<file path="config.mk">
export PLATFORM = asap7
export DESIGN_NAME = wb4_fifo_drain_master
export DESIGN_NICKNAME = d
export VERILOG_FILES = /design/src/rtl/wb4_fifo_lib_pkg.sv /design/src/rtl/wb4_resp_buffer.sv /design/src/rtl/wb4_fifo_drain_master.sv
export SDC_FILE = /design/constraint.sdc
export NUM_CORES = 1
export LEC_CHECK = 0
export BUFFER_PORTS_ARGS = -buffer_cell BUFx2_ASAP7_75t_R
export CAP_MARGIN = 5
export CORE_MARGIN = 1
export CORE_UTILIZATION = 57
export CORNER = BC
export DETAILED_ROUTE_END_ITERATION = 7
export GPL_TIMING_DRIVEN = 0
export MAX_ROUTING_LAYER = M5
export PLACE_DENSITY = 0.82
export SLEW_MARGIN = 20
export SYNTH_ARGS = -nofsm -noshare
export SYNTH_HDL_FRONTEND = slang
export SYNTH_HIERARCHICAL = 1
export SYNTH_MINIMUM_KEEP_SIZE = 0
export SYNTH_SLANG_ARGS = --single-unit
</file>
<file path="constraint.sdc">
# times in ps, capacitances in fF
create_clock -name i_wb4_mclk -period 300 [get_ports i_wb4_mclk]
set_clock_uncertainty 20 [all_clocks]
set_input_delay 15 -clock i_wb4_mclk [delete_from_list [all_inputs] [get_ports i_wb4_mclk]]
set_output_delay 15 -clock i_wb4_mclk [all_outputs]
set_load 1 [all_outputs]
</file>
<file path="src/rtl/wb4_fifo_lib_pkg.sv">
// Shared definitions for the WB4 FIFO library: bus-master state encoding and
// counter/pointer width helpers.
package wb4_fifo_lib_pkg;

  typedef enum logic [1:0] {
    StIdle   = 2'd0,
    StActive = 2'd1,
    StDrain  = 2'd2
  } wb4_state_e;

  // Bits needed to hold the values 0..max_val inclusive.
  function automatic int unsigned cnt_width(input int unsigned max_val);
    return (max_val < 1) ? 1 : $clog2(max_val + 1);
  endfunction

  function automatic int unsigned ptr_width(input int unsigned depth);
    return (depth <= 1) ? 1 : $clog2(depth);
  endfunction

endpackage

</file>
<file path="src/rtl/wb4_resp_buffer.sv">
// Single-clock first-word-fall-through FIFO holding acked read data; the head
// word is kept in its own register so the output never depends on a memory read.
module wb4_resp_buffer
  import wb4_fifo_lib_pkg::*;
#(
  parameter int unsigned P_DATA_MSB = 7,
  parameter int unsigned P_DEPTH    = 4,
  localparam int unsigned LP_CW     = cnt_width(P_DEPTH)
) (
  input  logic                i_clk,
  input  logic                i_rst,
  input  logic                i_push,
  input  logic [P_DATA_MSB:0] i_data,
  input  logic                i_pop,
  output logic                o_valid,
  output logic [P_DATA_MSB:0] o_data,
  output logic [LP_CW-1:0]    o_count
);

  localparam int unsigned LP_PW = ptr_width(P_DEPTH);

  logic [P_DATA_MSB:0] r_mem [P_DEPTH];
  logic [LP_PW-1:0]    r_wr_ptr;
  logic [LP_PW-1:0]    r_rd_ptr;
  logic [LP_CW-1:0]    r_count;
  logic [P_DATA_MSB:0] r_head;
  logic [P_DATA_MSB:0] w_head_d;
  logic [LP_CW-1:0]    w_count_d;
  logic                w_push;
  logic                w_pop;
  logic [LP_PW-1:0]    w_rd_next;

  function automatic logic [LP_PW-1:0] ptr_inc(input logic [LP_PW-1:0] p);
    return (p == LP_PW'(P_DEPTH - 1)) ? '0 : p + LP_PW'(1);
  endfunction

  assign w_pop     = i_pop & (r_count != '0);
  assign w_push    = i_push & (r_count != LP_CW'(P_DEPTH));
  assign w_rd_next = ptr_inc(r_rd_ptr);

  always_comb begin
    w_head_d  = r_head;
    w_count_d = r_count;
    // The incoming word becomes the head only when it is the sole surviving entry.
    if (w_push && ((r_count == '0) || ((r_count == LP_CW'(1)) && w_pop))) begin
      w_head_d = i_data;
    end else if (w_pop && (r_count > LP_CW'(1))) begin
      w_head_d = r_mem[w_rd_next];
    end
    if (w_push && !w_pop) begin
      w_count_d = r_count + LP_CW'(1);
    end else if (w_pop && !w_push) begin
      w_count_d = r_count - LP_CW'(1);
    end
  end

  always_ff @(posedge i_clk) begin
    if (w_push) begin
      r_mem[r_wr_ptr] <= i_data;
    end
  end

  always_ff @(posedge i_clk or posedge i_rst) begin
    if (i_rst) begin
      r_wr_ptr <= '0;
      r_rd_ptr <= '0;
      r_count  <= '0;
      r_head   <= '0;
    end else begin
      if (w_push) r_wr_ptr <= ptr_inc(r_wr_ptr);
      if (w_pop)  r_rd_ptr <= w_rd_next;
      r_count <= w_count_d;
      r_head  <= w_head_d;
    end
  end

  assign o_valid = (r_count != '0);
  assign o_data  = r_head;
  assign o_count = r_count;

endmodule

</file>
<file path="src/rtl/wb4_fifo_drain_master.sv">
// Wishbone B4 pipelined read master that drains a WB4 FIFO into a valid/ready
// stream, issuing strobes only while buffer space is guaranteed for every ack.
module wb4_fifo_drain_master
  import wb4_fifo_lib_pkg::*;
#(
  parameter int unsigned P_DATA_MSB        = 7,
  parameter int unsigned P_MAX_OUTSTANDING = 4,
  parameter int unsigned P_BURST_LEN       = 16,
  parameter int unsigned P_STALL_LIMIT     = 8
) (
  input  logic                i_wb4_mclk,
  input  logic                i_wb4_mrst,
  input  logic                i_enable,
  output logic                o_wb4_mcyc,
  output logic                o_wb4_mstb,
  input  logic                i_wb4_mstall,
  input  logic                i_wb4_mack,
  input  logic [P_DATA_MSB:0] i_wb4_mdata,
  output logic                o_stream_valid,
  input  logic                i_stream_ready,
  output logic [P_DATA_MSB:0] o_stream_data,
  output logic                o_busy
);

  localparam int unsigned LP_OW = cnt_width(P_MAX_OUTSTANDING);
  localparam int unsigned LP_UW = LP_OW + 1;
  localparam int unsigned LP_BW = cnt_width(P_BURST_LEN);
  localparam int unsigned LP_SW = cnt_width(P_STALL_LIMIT);

  wb4_state_e       r_state;
  wb4_state_e       w_state_d;
  logic [LP_OW-1:0] r_outstanding;
  logic [LP_OW-1:0] w_outstanding_d;
  logic [LP_BW-1:0] r_burst_cnt;
  logic [LP_BW-1:0] w_burst_cnt_d;
  logic [LP_SW-1:0] r_stall_cnt;
  logic [LP_SW-1:0] w_stall_cnt_d;
  logic [LP_OW-1:0] w_buf_count;
  logic [LP_UW-1:0] w_used;
  logic             w_credit_ok;
  logic             w_stb;
  logic             w_accept;
  logic             w_ack_ok;
  logic             w_pop;

  // Every in-flight strobe already owns a buffer slot, so an ack can never overflow.
  assign w_used      = LP_UW'(r_outstanding) + LP_UW'(w_buf_count);
  assign w_credit_ok = (w_used < LP_UW'(P_MAX_OUTSTANDING));
  assign w_stb       = (r_state == StActive) & w_credit_ok &
                       (r_burst_cnt != LP_BW'(P_BURST_LEN));
  assign w_accept    = w_stb & ~i_wb4_mstall;
  assign w_ack_ok    = i_wb4_mack & (r_outstanding != '0);
  assign w_pop       = o_stream_valid & i_stream_ready;

  always_comb begin
    w_state_d       = r_state;
    w_outstanding_d = r_outstanding;
    w_burst_cnt_d   = r_burst_cnt + LP_BW'(w_accept);
    w_stall_cnt_d   = (w_stb & i_wb4_mstall) ? r_stall_cnt + LP_SW'(1) : '0;

    unique case ({w_accept, w_ack_ok})
      2'b10:   w_outstanding_d = r_outstanding + LP_OW'(1);
      2'b01:   w_outstanding_d = r_outstanding - LP_OW'(1);
      default: w_outstanding_d = r_outstanding;
    endcase

    case (r_state)
      StIdle: begin
        if (i_enable && w_credit_ok) begin
          w_state_d     = StActive;
          w_burst_cnt_d = '0;
        end
      end
      StActive: begin
        if (!i_enable || (w_burst_cnt_d == LP_BW'(P_BURST_LEN)) ||
            (w_stall_cnt_d == LP_SW'(P_STALL_LIMIT))) begin
          w_state_d = StDrain;
        end
      end
      StDrain: begin
        if (w_outstanding_d == '0) begin
          w_state_d = StIdle;
        end
      end
      default: w_state_d = StIdle;
    endcase
  end

  always_ff @(posedge i_wb4_mclk or posedge i_wb4_mrst) begin
    if (i_wb4_mrst) begin
      r_state       <= StIdle;
      r_outstanding <= '0;
      r_burst_cnt   <= '0;
      r_stall_cnt   <= '0;
    end else begin
      r_state       <= w_state_d;
      r_outstanding <= w_outstanding_d;
      r_burst_cnt   <= w_burst_cnt_d;
      r_stall_cnt   <= w_stall_cnt_d;
    end
  end

  wb4_resp_buffer #(
    .P_DATA_MSB (P_DATA_MSB),
    .P_DEPTH    (P_MAX_OUTSTANDING)
  ) u_resp_buffer (
    .i_clk   (i_wb4_mclk),
    .i_rst   (i_wb4_mrst),
    .i_push  (w_ack_ok),
    .i_data  (i_wb4_mdata),
    .i_pop   (w_pop),
    .o_valid (o_stream_valid),
    .o_data  (o_stream_data),
    .o_count (w_buf_count)
  );

  assign o_wb4_mcyc = (r_state != StIdle);
  assign o_wb4_mstb = w_stb;
  assign o_busy     = (r_state != StIdle);

endmodule

</file>
# [Word-level counts from Yosys, hierarchy flattened]
# Memory sizes are Yosys's and may differ from the RTL's.
# Index checks and enable logic that the tools add are counted.
# Widths: inputs -> output; s select.
[totals] in_bits=14 register_bits=29 mem_count=1 ramBits=32 word_cells=80
[classes] n_lt_le_gt_ge=2 n_addsub=9 bitwise=9 n_eq_ne=14 muxes=16 n_reduce_logical=21
[mem_list] name="u_resp_buffer.r_mem" depth=4 word_bits=8 rd=1 rd_clocked_by_memory_dff=0 write_ports=1 line_no="wb4_resp_buffer.sv:22" text="logic [P_DATA_MSB:0] r_mem [P_DEPTH];"
[op_table] cell="$mux 8" n=2
[op_table] cell="$mux 2" n=5
[op_table] cell="$mux 5" n=2
[op_table] cell="$and 1x1->1" n=8
[op_table] cell="$eq 2x2->1 const B" n=4
[op_table] cell="$add 3x1->3 const B" n=2
[op_table] cell="$logic_and 1x1->1" n=6
[op_table] cell="$logic_not 3->1" n=2
[op_table] cell="$mux 3" n=2
[op_table] cell="$pmux 2 s3" n=1
[op_table] cell="$pmux 3 s2" n=1
[op_table] cell="$reduce_bool 2->1" n=3
[op_table] cell="$reduce_bool 3->1" n=2
[op_table] cell="$sub 3x1->3 const B" n=2
[op_table] cell="$add 5x1->5" n=1
[op_table] cell="$eq 5x5->1 const B" n=1
[op_table] cell="$ne 5x5->1 const B" n=1
[op_table] cell="$add 2x1->2 const B" n=2
[op_table] cell="$add 3x3->4" n=1
[op_table] cell="$add 4x1->4 const B" n=1
[op_table] cell="$eq 2x1->1 const B" n=2
[op_table] cell="$eq 4x4->1 const B" n=1
[op_table] cell="$lt 4x3->1 const B" n=1
[op_table] cell="$mux 4" n=1
[op_table] cell="other kinds (11)" n=17

# [Longest topological paths before layout]
# Gate-level depths: netlist of the first run.
[logic_depth] depth_word=11 depth_mapped=9 mapped_depth_nobuf=7

# [By module]
# The synthesis of the first run kept the hierarchy.
[modules_own_cells] module="wb4_resp_buffer" cells_each=256 n_inst=1 seq_area_each_um2=15.017 area_each_um2=33.199
[modules_own_cells] module="wb4_fifo_drain_master" cells_each=86 n_inst=1 seq_area_each_um2=5.307 area_each_um2=12.437

# [Least setup slack after synthesis of the first run]
# No wires, ideal clock.
[synth_path] kind="reg-to-reg" from="reg u_resp_buffer.r_count[2], in the netlist u_resp_buffer/o_count[2]" to="reg u_resp_buffer.r_head[0], in the netlist u_resp_buffer/o_data[0]" stages_incl_launch_ff=9 t_arrival_ps=208.6 path_buffers=1 path_slack_ps=56.5 required_time_ps=265.1 period_less_slack_ps=243.5 cell_sequence="DFFASRHQNx1 AND3x1 INVx1 AND2x2 BUFx2 NOR2x1 NOR3x1 NOR2x1 AO221x1"
[synth_between] elab_chain_cells=7
[synth_rtl] item="start: declaration" line_no="wb4_resp_buffer.sv:25" text="logic [LP_CW-1:0] r_count;"
[synth_rtl] item="start signal: assignment" line_no="wb4_resp_buffer.sv:72" text="r_count <= w_count_d;"
[synth_rtl] item="$reduce_bool 3->1 (*)" line_no="wb4_resp_buffer.sv:77" text="assign o_valid = (r_count != '0);"
[synth_rtl] item="named net o_stream_valid" line_no="wb4_fifo_drain_master.sv:19" text="output logic o_stream_valid,"
[synth_rtl] item="$and 1x1->1 (*)" line_no="wb4_fifo_drain_master.sv:53" text="assign w_pop = o_stream_valid & i_stream_ready;"
[synth_rtl] item="named net w_pop" line_no="wb4_fifo_drain_master.sv:44" text="logic w_pop;"
[synth_rtl] item="$and 1x1->1 (*)" line_no="wb4_resp_buffer.sv:37" text="assign w_pop = i_pop & (r_count != '0);"
[synth_rtl] item="$logic_and 1x1->1" line_no="wb4_resp_buffer.sv:45" text="if (w_push && ((r_count == '0) || ((r_count == LP_CW'(1)) && w_pop))) begin"
[synth_rtl] item="$logic_or 1x1->1" line_no="wb4_resp_buffer.sv:45"
[synth_rtl] item="$logic_and 1x1->1" line_no="wb4_resp_buffer.sv:45"
[synth_rtl] item="$mux 8 or $reduce_bool 2->1 (tied branches)"
[synth_rtl] item="end signal: assignment" line_no="wb4_resp_buffer.sv:73" text="r_head <= w_head_d;"
[synth_rtl] item="end: declaration" line_no="wb4_resp_buffer.sv:26" text="logic [P_DATA_MSB:0] r_head;"
# Mark *: on every way through the listed nets, which the timed path passes. The rest lies on a longest branch.
# A chain may end at the register's enable or synchronous reset.

# [Worst setup path after layout of the first run]
[layout_path] from="reg u_resp_buffer.r_count[2], in the netlist u_resp_buffer/o_count[2]" to="reg u_resp_buffer.r_head[2], in the netlist u_resp_buffer/o_data[2]"
[layout_between] elab_chain_cells=7
[layout_rtl] item="$reduce_bool 3->1 (*)" line_no="wb4_resp_buffer.sv:77"
[layout_rtl] item="$and 1x1->1 (*)" line_no="wb4_fifo_drain_master.sv:53"
[layout_rtl] item="named net w_pop" line_no="wb4_fifo_drain_master.sv:44"
[layout_rtl] item="$and 1x1->1 (*)" line_no="wb4_resp_buffer.sv:37"
[layout_rtl] item="$logic_and 1x1->1" line_no="wb4_resp_buffer.sv:45"
[layout_rtl] item="$logic_or 1x1->1" line_no="wb4_resp_buffer.sv:45"
[layout_rtl] item="$logic_and 1x1->1" line_no="wb4_resp_buffer.sv:45"
[layout_rtl] item="$mux 8 or $reduce_bool 2->1 (tied branches)"
# Marks and branches as above.

==> results.cfg, run 1 <==
[status]
status = complete, no violations

[logic_synthesis]
synth_area_um2 = 45.6
synth_warnings = 33
synth_area_leaders = DFFASRHQNx1 24%, DFFHQNx1 20%, AND3x1 7.7%
avgSynthCellArea_um2 = 0.133
synth_common_cells = 55 x INVx1, 40 x AND3x1, 32 x DFFHQNx1
synth_cells = 342
synth_top_area_frac = 0.241
synth_most_common_cell = INVx1
async_flop_share = 0.475
synth_top_area_cell = DFFASRHQNx1
yosysUniqueCellTypes = 33
synth_top_flop_cell = DFFHQNx1
ys_ff_latch = 61
seq_area_frac_synth = 0.445

[cells_and_area]
antenna-diode-count = 0
drive_gt1_frac = 0.385
n_fill_cell = 364
synthToLayoutAreaGrowth_pct = 22.1
multi_input_area_um2 = 21.0
nets = 464
seq_area_um2 = 20.3

[sta]
tns_ps = 0
worst_slew_pin_slew_ps = 99.4
finalSetupViolations = 0
fmax_mhz = 3580
post-route-min-period_ps = 279
relSlewSlack = 0.689
finalCritPeriodShare = 0.932
drv_slew = 0
rsz0062_at_grt = no
fin_ws_ps = 20.5
hold_viol = 0

[floorplanning]
die_x_um = 10.9
rows = 32
dieArea_um2 = 120
core_area_um2 = 77.0
pin_count = 26
die_h_um = 10.9
start_util = 0.593

[setup_path]
critPathTopFamily = simple AND/OR/NAND/NOR gates
cp_data_arrival_time_ps = 294
critical_path_class = flop to flop
path_cells = AND3x1 > INVx1 > AND2x2 > BUFx2 > NOR2x1 > NOR3x1 > NOR2x1 > AO221x1 > BUFx2
endpoint_kind = flop
slowest_stage = DFFASRHQNx1
crit_fanout = 9
worst-path-buf-inv = 3
critPathMaxStageDelay_ps = 62
required_ps = 314
crit_path_start_kind = flop

[detailed_routing]
drcViolationCount = 0
wl_m2_um = 318
wl_m3_um = 396
drt_first_pass_iters = 4
drtIter0Drc = 145
via_per_inst = 6.57
vias = 3411
drt_wl_total_um = 843
m4_length_um = 105
final_antenna_net_count = 0
avgRoutedWirePerCell_um = 1.62

[grt]
grt_max_degree = 16
grt.overflow.total = 0
grt_pass1_wl_um = 1380
grt_pass1_vias = 3042
grtUsageTotal = 0.114

[clock_tree]
clk_latency_ps = 47
cts.htree.levels = 3
cts_resized = 0
clock_path_buffers = 2
clock_sinks = 61
root_buffer = BUFx2
cts_buffers = 9
cts_hold_buf = 45
cts_tree = built
cts_setup_buffers = 0
clk_pin_slew_ps = 25

[placed_design]
port_buffers = 25
hpwl_um = 570
place_ws_ps = 41.3
gp_congestion = 0.598

[pwr]
pwr_density_cell_nw_per_um2 = 31100
leakagePower_nw = 30.3
ir_drop_uv = 7080
finalPower_mw = 1.73

[flow_run]
cap_violations = 0

[min_path]
hold_class = primary input to flop
state kept, by name, summed over array words and instances (netlist names):
signal / flops
u_resp_buffer/r_rd_ptr: 2
u_resp_buffer/r_mem: 32
r_burst_cnt: 5
u_resp_buffer/o_data: 8
r_stall_cnt: 4
r_state: 2
r_outstanding: 3
u_resp_buffer/o_count: 3
u_resp_buffer/r_wr_ptr: 2
placed cells by master, fill, tap and decap left out, types with 2 or more instances in the layout:
| cell type | Yosys | layout |
|---|---|---|
| INVx1 | 55 | 55 |
| OR2x2 | 6 | 6 |
| AND3x1 | 40 | 40 |
| NOR3x1 | 2 | 2 |
| DFFHQNx1 | 32 | 32 |
| BUFx2 | 6 | 85 |
| INVx2 | 3 | 3 |
| AND2x2 | 15 | 15 |
| AO21x2 | 10 | 10 |
| AND5x1 | 2 | 2 |
| OA21x2 | 11 | 11 |
| BUFx12 | 0 | 2 |
| XNOR2x2 | 4 | 4 |
| OR3x1 | 9 | 9 |
| INVx4 | 0 | 2 |
| OR5x1 | 5 | 5 |
| AO21x1 | 27 | 27 |
| TIEHIx1 | 2 | 29 |
| NOR2x1 | 4 | 4 |
| AO221x1 | 8 | 8 |
| NAND2x1 | 30 | 30 |
| OAI21x1 | 4 | 4 |
| OA211x2 | 18 | 18 |
| DFFASRHQNx1 | 29 | 29 |
| BUFx6f | 5 | 5 |
| XOR2x2 | 5 | 5 |
| XNOR2x1 | 2 | 2 |
logic make-up after synthesis:
logic type                share of synthesized area
and+or+nand+nor                               0.230
other                                       0.00192
xor gates and xnor gates                     0.0393
AOI/OAI and AO/OA                             0.192
buffers and inverters                        0.0920
DFF                                           0.445
final cells by class:
class | instances | share of cell area
flip-flops and latches | 61 | 0.365
inverters | 59 | 0.0482
well taps | 64 | 0.0335
repair buffers | 70 | 0.0916
plain buffers | 13 | 0.0272
clock buffers | 13 | 0.0301
tie cells | 29 | 0.0228
multi-input cells | 207 | 0.377
clock inverters | 3 | 0.00445
worst register-to-register path, delay by kind of cell, from the launching register on:
family / cells / stage delay, ps
flops: 1 / 62
compound gates: 1 / 26
simple gates: 5 / 118
buf+inv: 3 / 42
per-layer routing:
layer | GRT usage | vias up | share of wire
M1 | - | 1332 | -
M2 | 0.215 | 1796 | 0.38
M3 | 0.163 | 253 | 0.47
M4 | 0.0223 | 30 | 0.12
M5 | 0.0286 | 0 | 0.027
M6 | - | 0 | 0
M7 | - | - | 0
report_power, final:
part | switching [mW] | total, mW | internal [mW]
logic | 0.397 | 0.844 | 0.446
clock network | 0.123 | 0.265 | 0.143
registers | 0.102 | 0.625 | 0.523
total | 0.622 | 1.73 | 1.11
through the flow:
step	hold slack, ps	util	cells	cell area (um2)
final	2.43	0.724	519	55.7
after global routing	0.116	0.724	519	55.7
after CTS	1.84	0.724	519	55.7
after detailed placement	16.4	0.656	458	50.5
after global placement	16.4	0.656	458	50.5
after floorplan	-0.964	-	369	46.8
path summary, 6_finish.rpt:
path	start	endpoint	depth (start not counted)	slack (ps)
max	u_resp_buffer/o_count[2]	u_resp_buffer/o_data[2]	9	21
min reg2reg	u_resp_buffer/r_mem[0][7]	u_resp_buffer/r_mem[0][7]	2	25
max in group asynchronous	i_wb4_mrst	u_resp_buffer/o_data[4]	5	232
min in group asynchronous	i_wb4_mrst	r_state[1]	6	5
min	i_enable	r_state[0]	5	2
max reg2reg	u_resp_buffer/o_count[2]	u_resp_buffer/o_data[2]	9	21
(Power assumes the default switching activity.)
==> run 2, diff against run 1 <==
PLACE_DENSITY = 0.88   (was 0.82)
==> results.cfg, run 2 (same netlist as run 1, synthesis figures left out) <==
[grt]
grt_pass1_wl_um = 1490
grt_max_degree = 16
grt.overflow.total = 0
grtUsageTotal = 0.122
grt_pass1_vias = 3257

[setup_path]
crit_path_start_kind = flop
crit_fanout = 9
ff2ff_path_depth = 9
endpoint = u_resp_buffer/o_data[0]
slowest_stage = DFFASRHQNx1
critPathMaxStageDelay_ps = 62
cp_data_arrival_time_ps = 297
endpoint_kind = flop
required_ps = 314
critical_path_class = flop to flop
r2r-start = u_resp_buffer/o_count[2]
path_cells = AND3x1 > INVx1 > AND2x2 > BUFx2 > NOR2x1 > NOR3x1 > NOR2x1 > AO221x1 > BUFx2
reg2reg_slack_ps = 17
worstSetupStartpoint = u_resp_buffer/o_count[2]
r2r_end = u_resp_buffer/o_data[0]

[cells_and_area]
largest_reg_flops = 32
synthToLayoutAreaGrowth_pct = 21.4
largest_register = u_resp_buffer/r_mem
drive_gt1_frac = 0.385
final_core_util = 0.720
final_common_cell = BUFx2
layout_common_cells = 85 x BUFx2, 55 x INVx1, 40 x AND3x1, 32 x DFFHQNx1, 30 x NAND2x1
n_fill_cell = 356
nets = 464
antenna-diode-count = 0

[sta]
relSlewSlack = 0.689
fmax_mhz = 3540
rsz0062_at_grt = no
drv_slew = 0
hold_viol = 0
post-route-min-period_ps = 283
finalCritPeriodShare = 0.942
tns_ps = 0
worst_slew_pin_slew_ps = 99.4
finalSetupViolations = 0

[clock_tree]
root_buffer = BUFx2
clock_path_buffers = 2
cts_resized = 0
clk_pin_slew_ps = 28
cts.htree.levels = 3
cts_buffers = 9
clk_latency_ps = 47
cts_tree = built
clock_sinks = 61

[floorplanning]
pin_count = 26
die_h_um = 10.9
start_util = 0.593
rows = 32
core_area_um2 = 77.0
die_x_um = 10.9
dieArea_um2 = 120

[detailed_routing]
drtIter0Drc = 102
vias = 3374
drt_first_pass_iters = 4
drt_wl_total_um = 875
drcViolationCount = 0
final_antenna_net_count = 0
via_per_inst = 6.50
avgRoutedWirePerCell_um = 1.69

[min_path]
hold_class = primary input to async pin

[pwr]
clock_power_share = 0.134
internal_power_mw = 1.07
pwr_density_cell_nw_per_um2 = 30800
leakagePower_nw = 30.0
ir_drop_uv = 7080
power_switching_mw = 0.638
switching_share = 0.374
combPwrFrac = 0.498
seq_power_share = 0.367

[status]
status = complete, no violations

[placed_design]
port_buffers = 25
gp_congestion = 0.598
hpwl_um = 577

[flow_run]
cap_violations = 0
[run 2: through the flow]
step / cells / hold WS (ps) / instance area [um2] / total power, mW / worst slack [ps]
6_report: 519 / 1.74 / 55.4 / 1.71 / 17.4
5_1_grt: 519 / 2.35 / 55.4 / 1.76 / 9.27
4_1_cts: 519 / 0.564 / 55.4 / 1.69 / 23.5
3_5_place_dp: 458 / 16.8 / 50.5 / 1.42 / 40.5
3_3_place_gp: 458 / 16.6 / 50.5 / 1.41 / 43.2
2_1_floorplan: 369 / -0.964 / 46.8 / 1.31 / 56.5
[run 2: timing repair]
action                                 CTS  global route
hold buffers                            45             0
setup buffers                            0             0
endpoints found under the hold margin   82             0
[run 2: worst min-delay path by stage]
stage	startpoint	end	slack, ps	cells after the start
2_1_floorplan	i_wb4_mrst	r_burst_cnt[0]	-1	1
4_1_cts	i_enable	r_state[0]	0.6	5
6_report	i_wb4_mrst	r_outstanding[0]	2	6
3_3_place_gp	i_wb4_mrst	r_outstanding[2]	17	2
5_1_grt	i_enable	r_state[0]	2	5
3_5_place_dp	i_wb4_mrst	r_outstanding[2]	17	2
[run 2: layout make-up]
class	count	area, um2	area share
Multi-Input combinational cell	207	21.0	0.379
Timing Repair Buffer	70	5.10	0.0921
Sequential cell	61	20.3	0.367
Tie cell	29	1.27	0.0229
Tap cell	64	1.87	0.0337
Clock inverter	6	0.525	0.00947
Clock buffer	10	1.09	0.0197
Inverter	59	2.68	0.0484
Buffer	13	1.52	0.0274
[run 2: power by group through the flow]
stage / sequential, mW / combinational [mW] / clock (mW)
finish: 0.627 / 0.850 / 0.229
global route: 0.636 / 0.884 / 0.238
CTS: 0.625 / 0.837 / 0.229
detailed placement: 0.637 / 0.788 / 0
global placement: 0.634 / 0.777 / 0
floorplan: 0.626 / 0.688 / 0
[run 2: routing by layer]
| layer | GRT usage | wire, um |
|---|---|---|
| M2 | 0.214 | 310 |
| M3 | 0.193 | 443 |
| M4 | 0.0243 | 100 |
| M5 | 0.0255 | 20 |
| M6 | - | 0 |
| M7 | - | 0 |
[run 2: critical path, delay by kind of cell (launching register included)]
| kind | cells | cell delay, ps |
|---|---|---|
| buffers and inverters | 3 | 43 |
| and+or+nand+nor | 5 | 115 |
| DFF | 1 | 62 |
| AOI/OAI and AO/OA | 1 | 27 |
==> run 3, diff against run 2 <==
SETUP_SLACK_MARGIN = 30.0   (was not set)
==> results.cfg, run 3 (same netlist as run 1, synthesis figures left out) <==
[clock_tree]
clk_latency_ps = 46
clock_path_buffers = 2
root_buffer = BUFx2
clock_sinks = 61
cts_buffers = 9
clk_pin_slew_ps = 28
cts_tree = built
cts.htree.levels = 3

[pwr]
finalPower_mw = 1.68
switching_share = 0.375
pwr_density_cell_nw_per_um2 = 30500
combPwrFrac = 0.492
leakagePower_nw = 30.1
power_switching_mw = 0.629
internal_power_mw = 1.05
seq_power_share = 0.371
ir_drop_uv = 6950
clock_power_share = 0.136

[placed_design]
port_buffers = 25
place_inst = 458
hpwl_um = 577
gp_congestion = 0.598

[cells_and_area]
layout_common_cells = 77 x BUFx2, 55 x INVx1, 40 x AND3x1, 32 x DFFHQNx1, 30 x NAND2x1
drive_gt1_frac = 0.380
n_fill_cell = 358
instances_no_fill = 514
seq_area_um2 = 20.3
largest_register = u_resp_buffer/r_mem
largest_reg_flops = 32
antenna-diode-count = 0
synthToLayoutAreaGrowth_pct = 20.8
final_common_cell = BUFx2
multi_input_area_um2 = 21.1
nets = 459

[setup_path]
crit_fanout = 10
cp_data_arrival_time_ps = 222
required_ps = 265
endpoint_kind = output port
critical_path_class = flop to output port
crit_path_start_kind = flop

[sta]
hold_viol = 0
worst_slew_pin_slew_ps = 97.6
relSlewSlack = 0.695
finalSetupViolations = 0
fmax_mhz = 3890
post-route-min-period_ps = 257
finalCritPeriodShare = 0.857
drv_slew = 0
tns_ps = 0
rsz0062_at_grt = no

[floorplanning]
start_util = 0.593
rows = 32
die_x_um = 10.9
die_h_um = 10.9
core_area_um2 = 77.0
pin_count = 26
dieArea_um2 = 120

[detailed_routing]
m4_length_um = 95
drtIter0Drc = 84
drt_first_pass_iters = 6
drcViolationCount = 0
wl_m3_um = 435
via_per_inst = 6.64
wl_m2_um = 305
vias = 3412
avgRoutedWirePerCell_um = 1.66
drt_wl_total_um = 853
final_antenna_net_count = 0

[grt]
grt_max_degree = 16
grtUsageTotal = 0.118
grt.overflow.total = 0
grt_pass1_vias = 3158
grt_pass1_wl_um = 1430

[flow_run]
cap_violations = 0

[status]
status = complete, no violations

[min_path]
hold_class = primary input to async pin
==> run 3: cell types whose count changed in the layout (fill, tap and decap cells not counted) <==
cell	change
BUFx2	-8
NOR2x2	+1
NOR2x1	-1
BUFx3	+3
==> run 3: layout make-up <==
type	instances	share of cell area
Tap cell	64	0.0338
Sequential cell	61	0.369
Inverter	59	0.0487
Multi-Input combinational cell	207	0.382
Tie cell	29	0.0230
Buffer	13	0.0275
Clock buffer	10	0.0198
Clock inverter	6	0.00952
Timing Repair Buffer	65	0.0867
==> run 3: layer usage <==
layer,GRT usage,vias up,part of all wire
M1,-,1323,-
M6,-,0,0
M3,0.185,247,0.51
M4,0.0243,26,0.11
M2,0.207,1816,0.36
M7,-,-,0
M5,0.0235,0,0.020
==> run 3: worst max-delay path, cell delays in order (launching register included) <==
cell and delay [ps]:
DFFASRHQNx1 61, INVx2 16, AO22x2 22, AO21x1 17, BUFx6f 16, NOR2x1 11, AND2x2 17, BUFx2 13
==> run 3: power by group through the flow <==
stage	Clock [mW]	Combinational (mW)	Sequential [mW]
floorplan	0	0.688	0.626
global placement	0	0.777	0.634
detailed placement	0	0.788	0.637
CTS	0.229	0.803	0.625
global route	0.238	0.859	0.633
finish	0.229	0.827	0.624
==> run 3: what timing repair did <==
item,in CTS,in global routing
hold buffers,37,0
hold endpoints to repair,82,0
setup buffers,0,3
setup endpoints to repair,0,8
resized for setup,0,1
==> run 3: per-stage QoR <==
stage          setup WS [ps]  area, um2   util  hold slack, ps
2_1_floorplan           56.5       46.8      -          -0.964
3_3_place_gp            43.2       50.5  0.656            16.6
3_5_place_dp            40.5       50.5  0.656            16.8
4_1_cts                 35.5       54.8  0.712           0.564
5_1_grt                 35.3       55.1  0.716            1.36
6_report                42.8       55.1  0.716            1.88
==> run 3: worst paths after layout <==
kind,start,slack [ps],end,depth (start not counted)
worst min-delay path,i_wb4_mrst,2,r_outstanding[0],6
worst min register to register,u_resp_buffer/r_mem[0][7],26,u_resp_buffer/r_mem[0][7],2
max in group asynchronous,i_wb4_mrst,233,u_resp_buffer/o_data[4],5
worst max-delay path,u_resp_buffer/o_count[1],43,o_wb4_mstb,7
min in group i_wb4_mclk,i_wb4_mdata[3],3,u_resp_buffer/o_data[3],5
worst max register to register,u_resp_buffer/o_count[1],43,u_resp_buffer/o_data[2],8
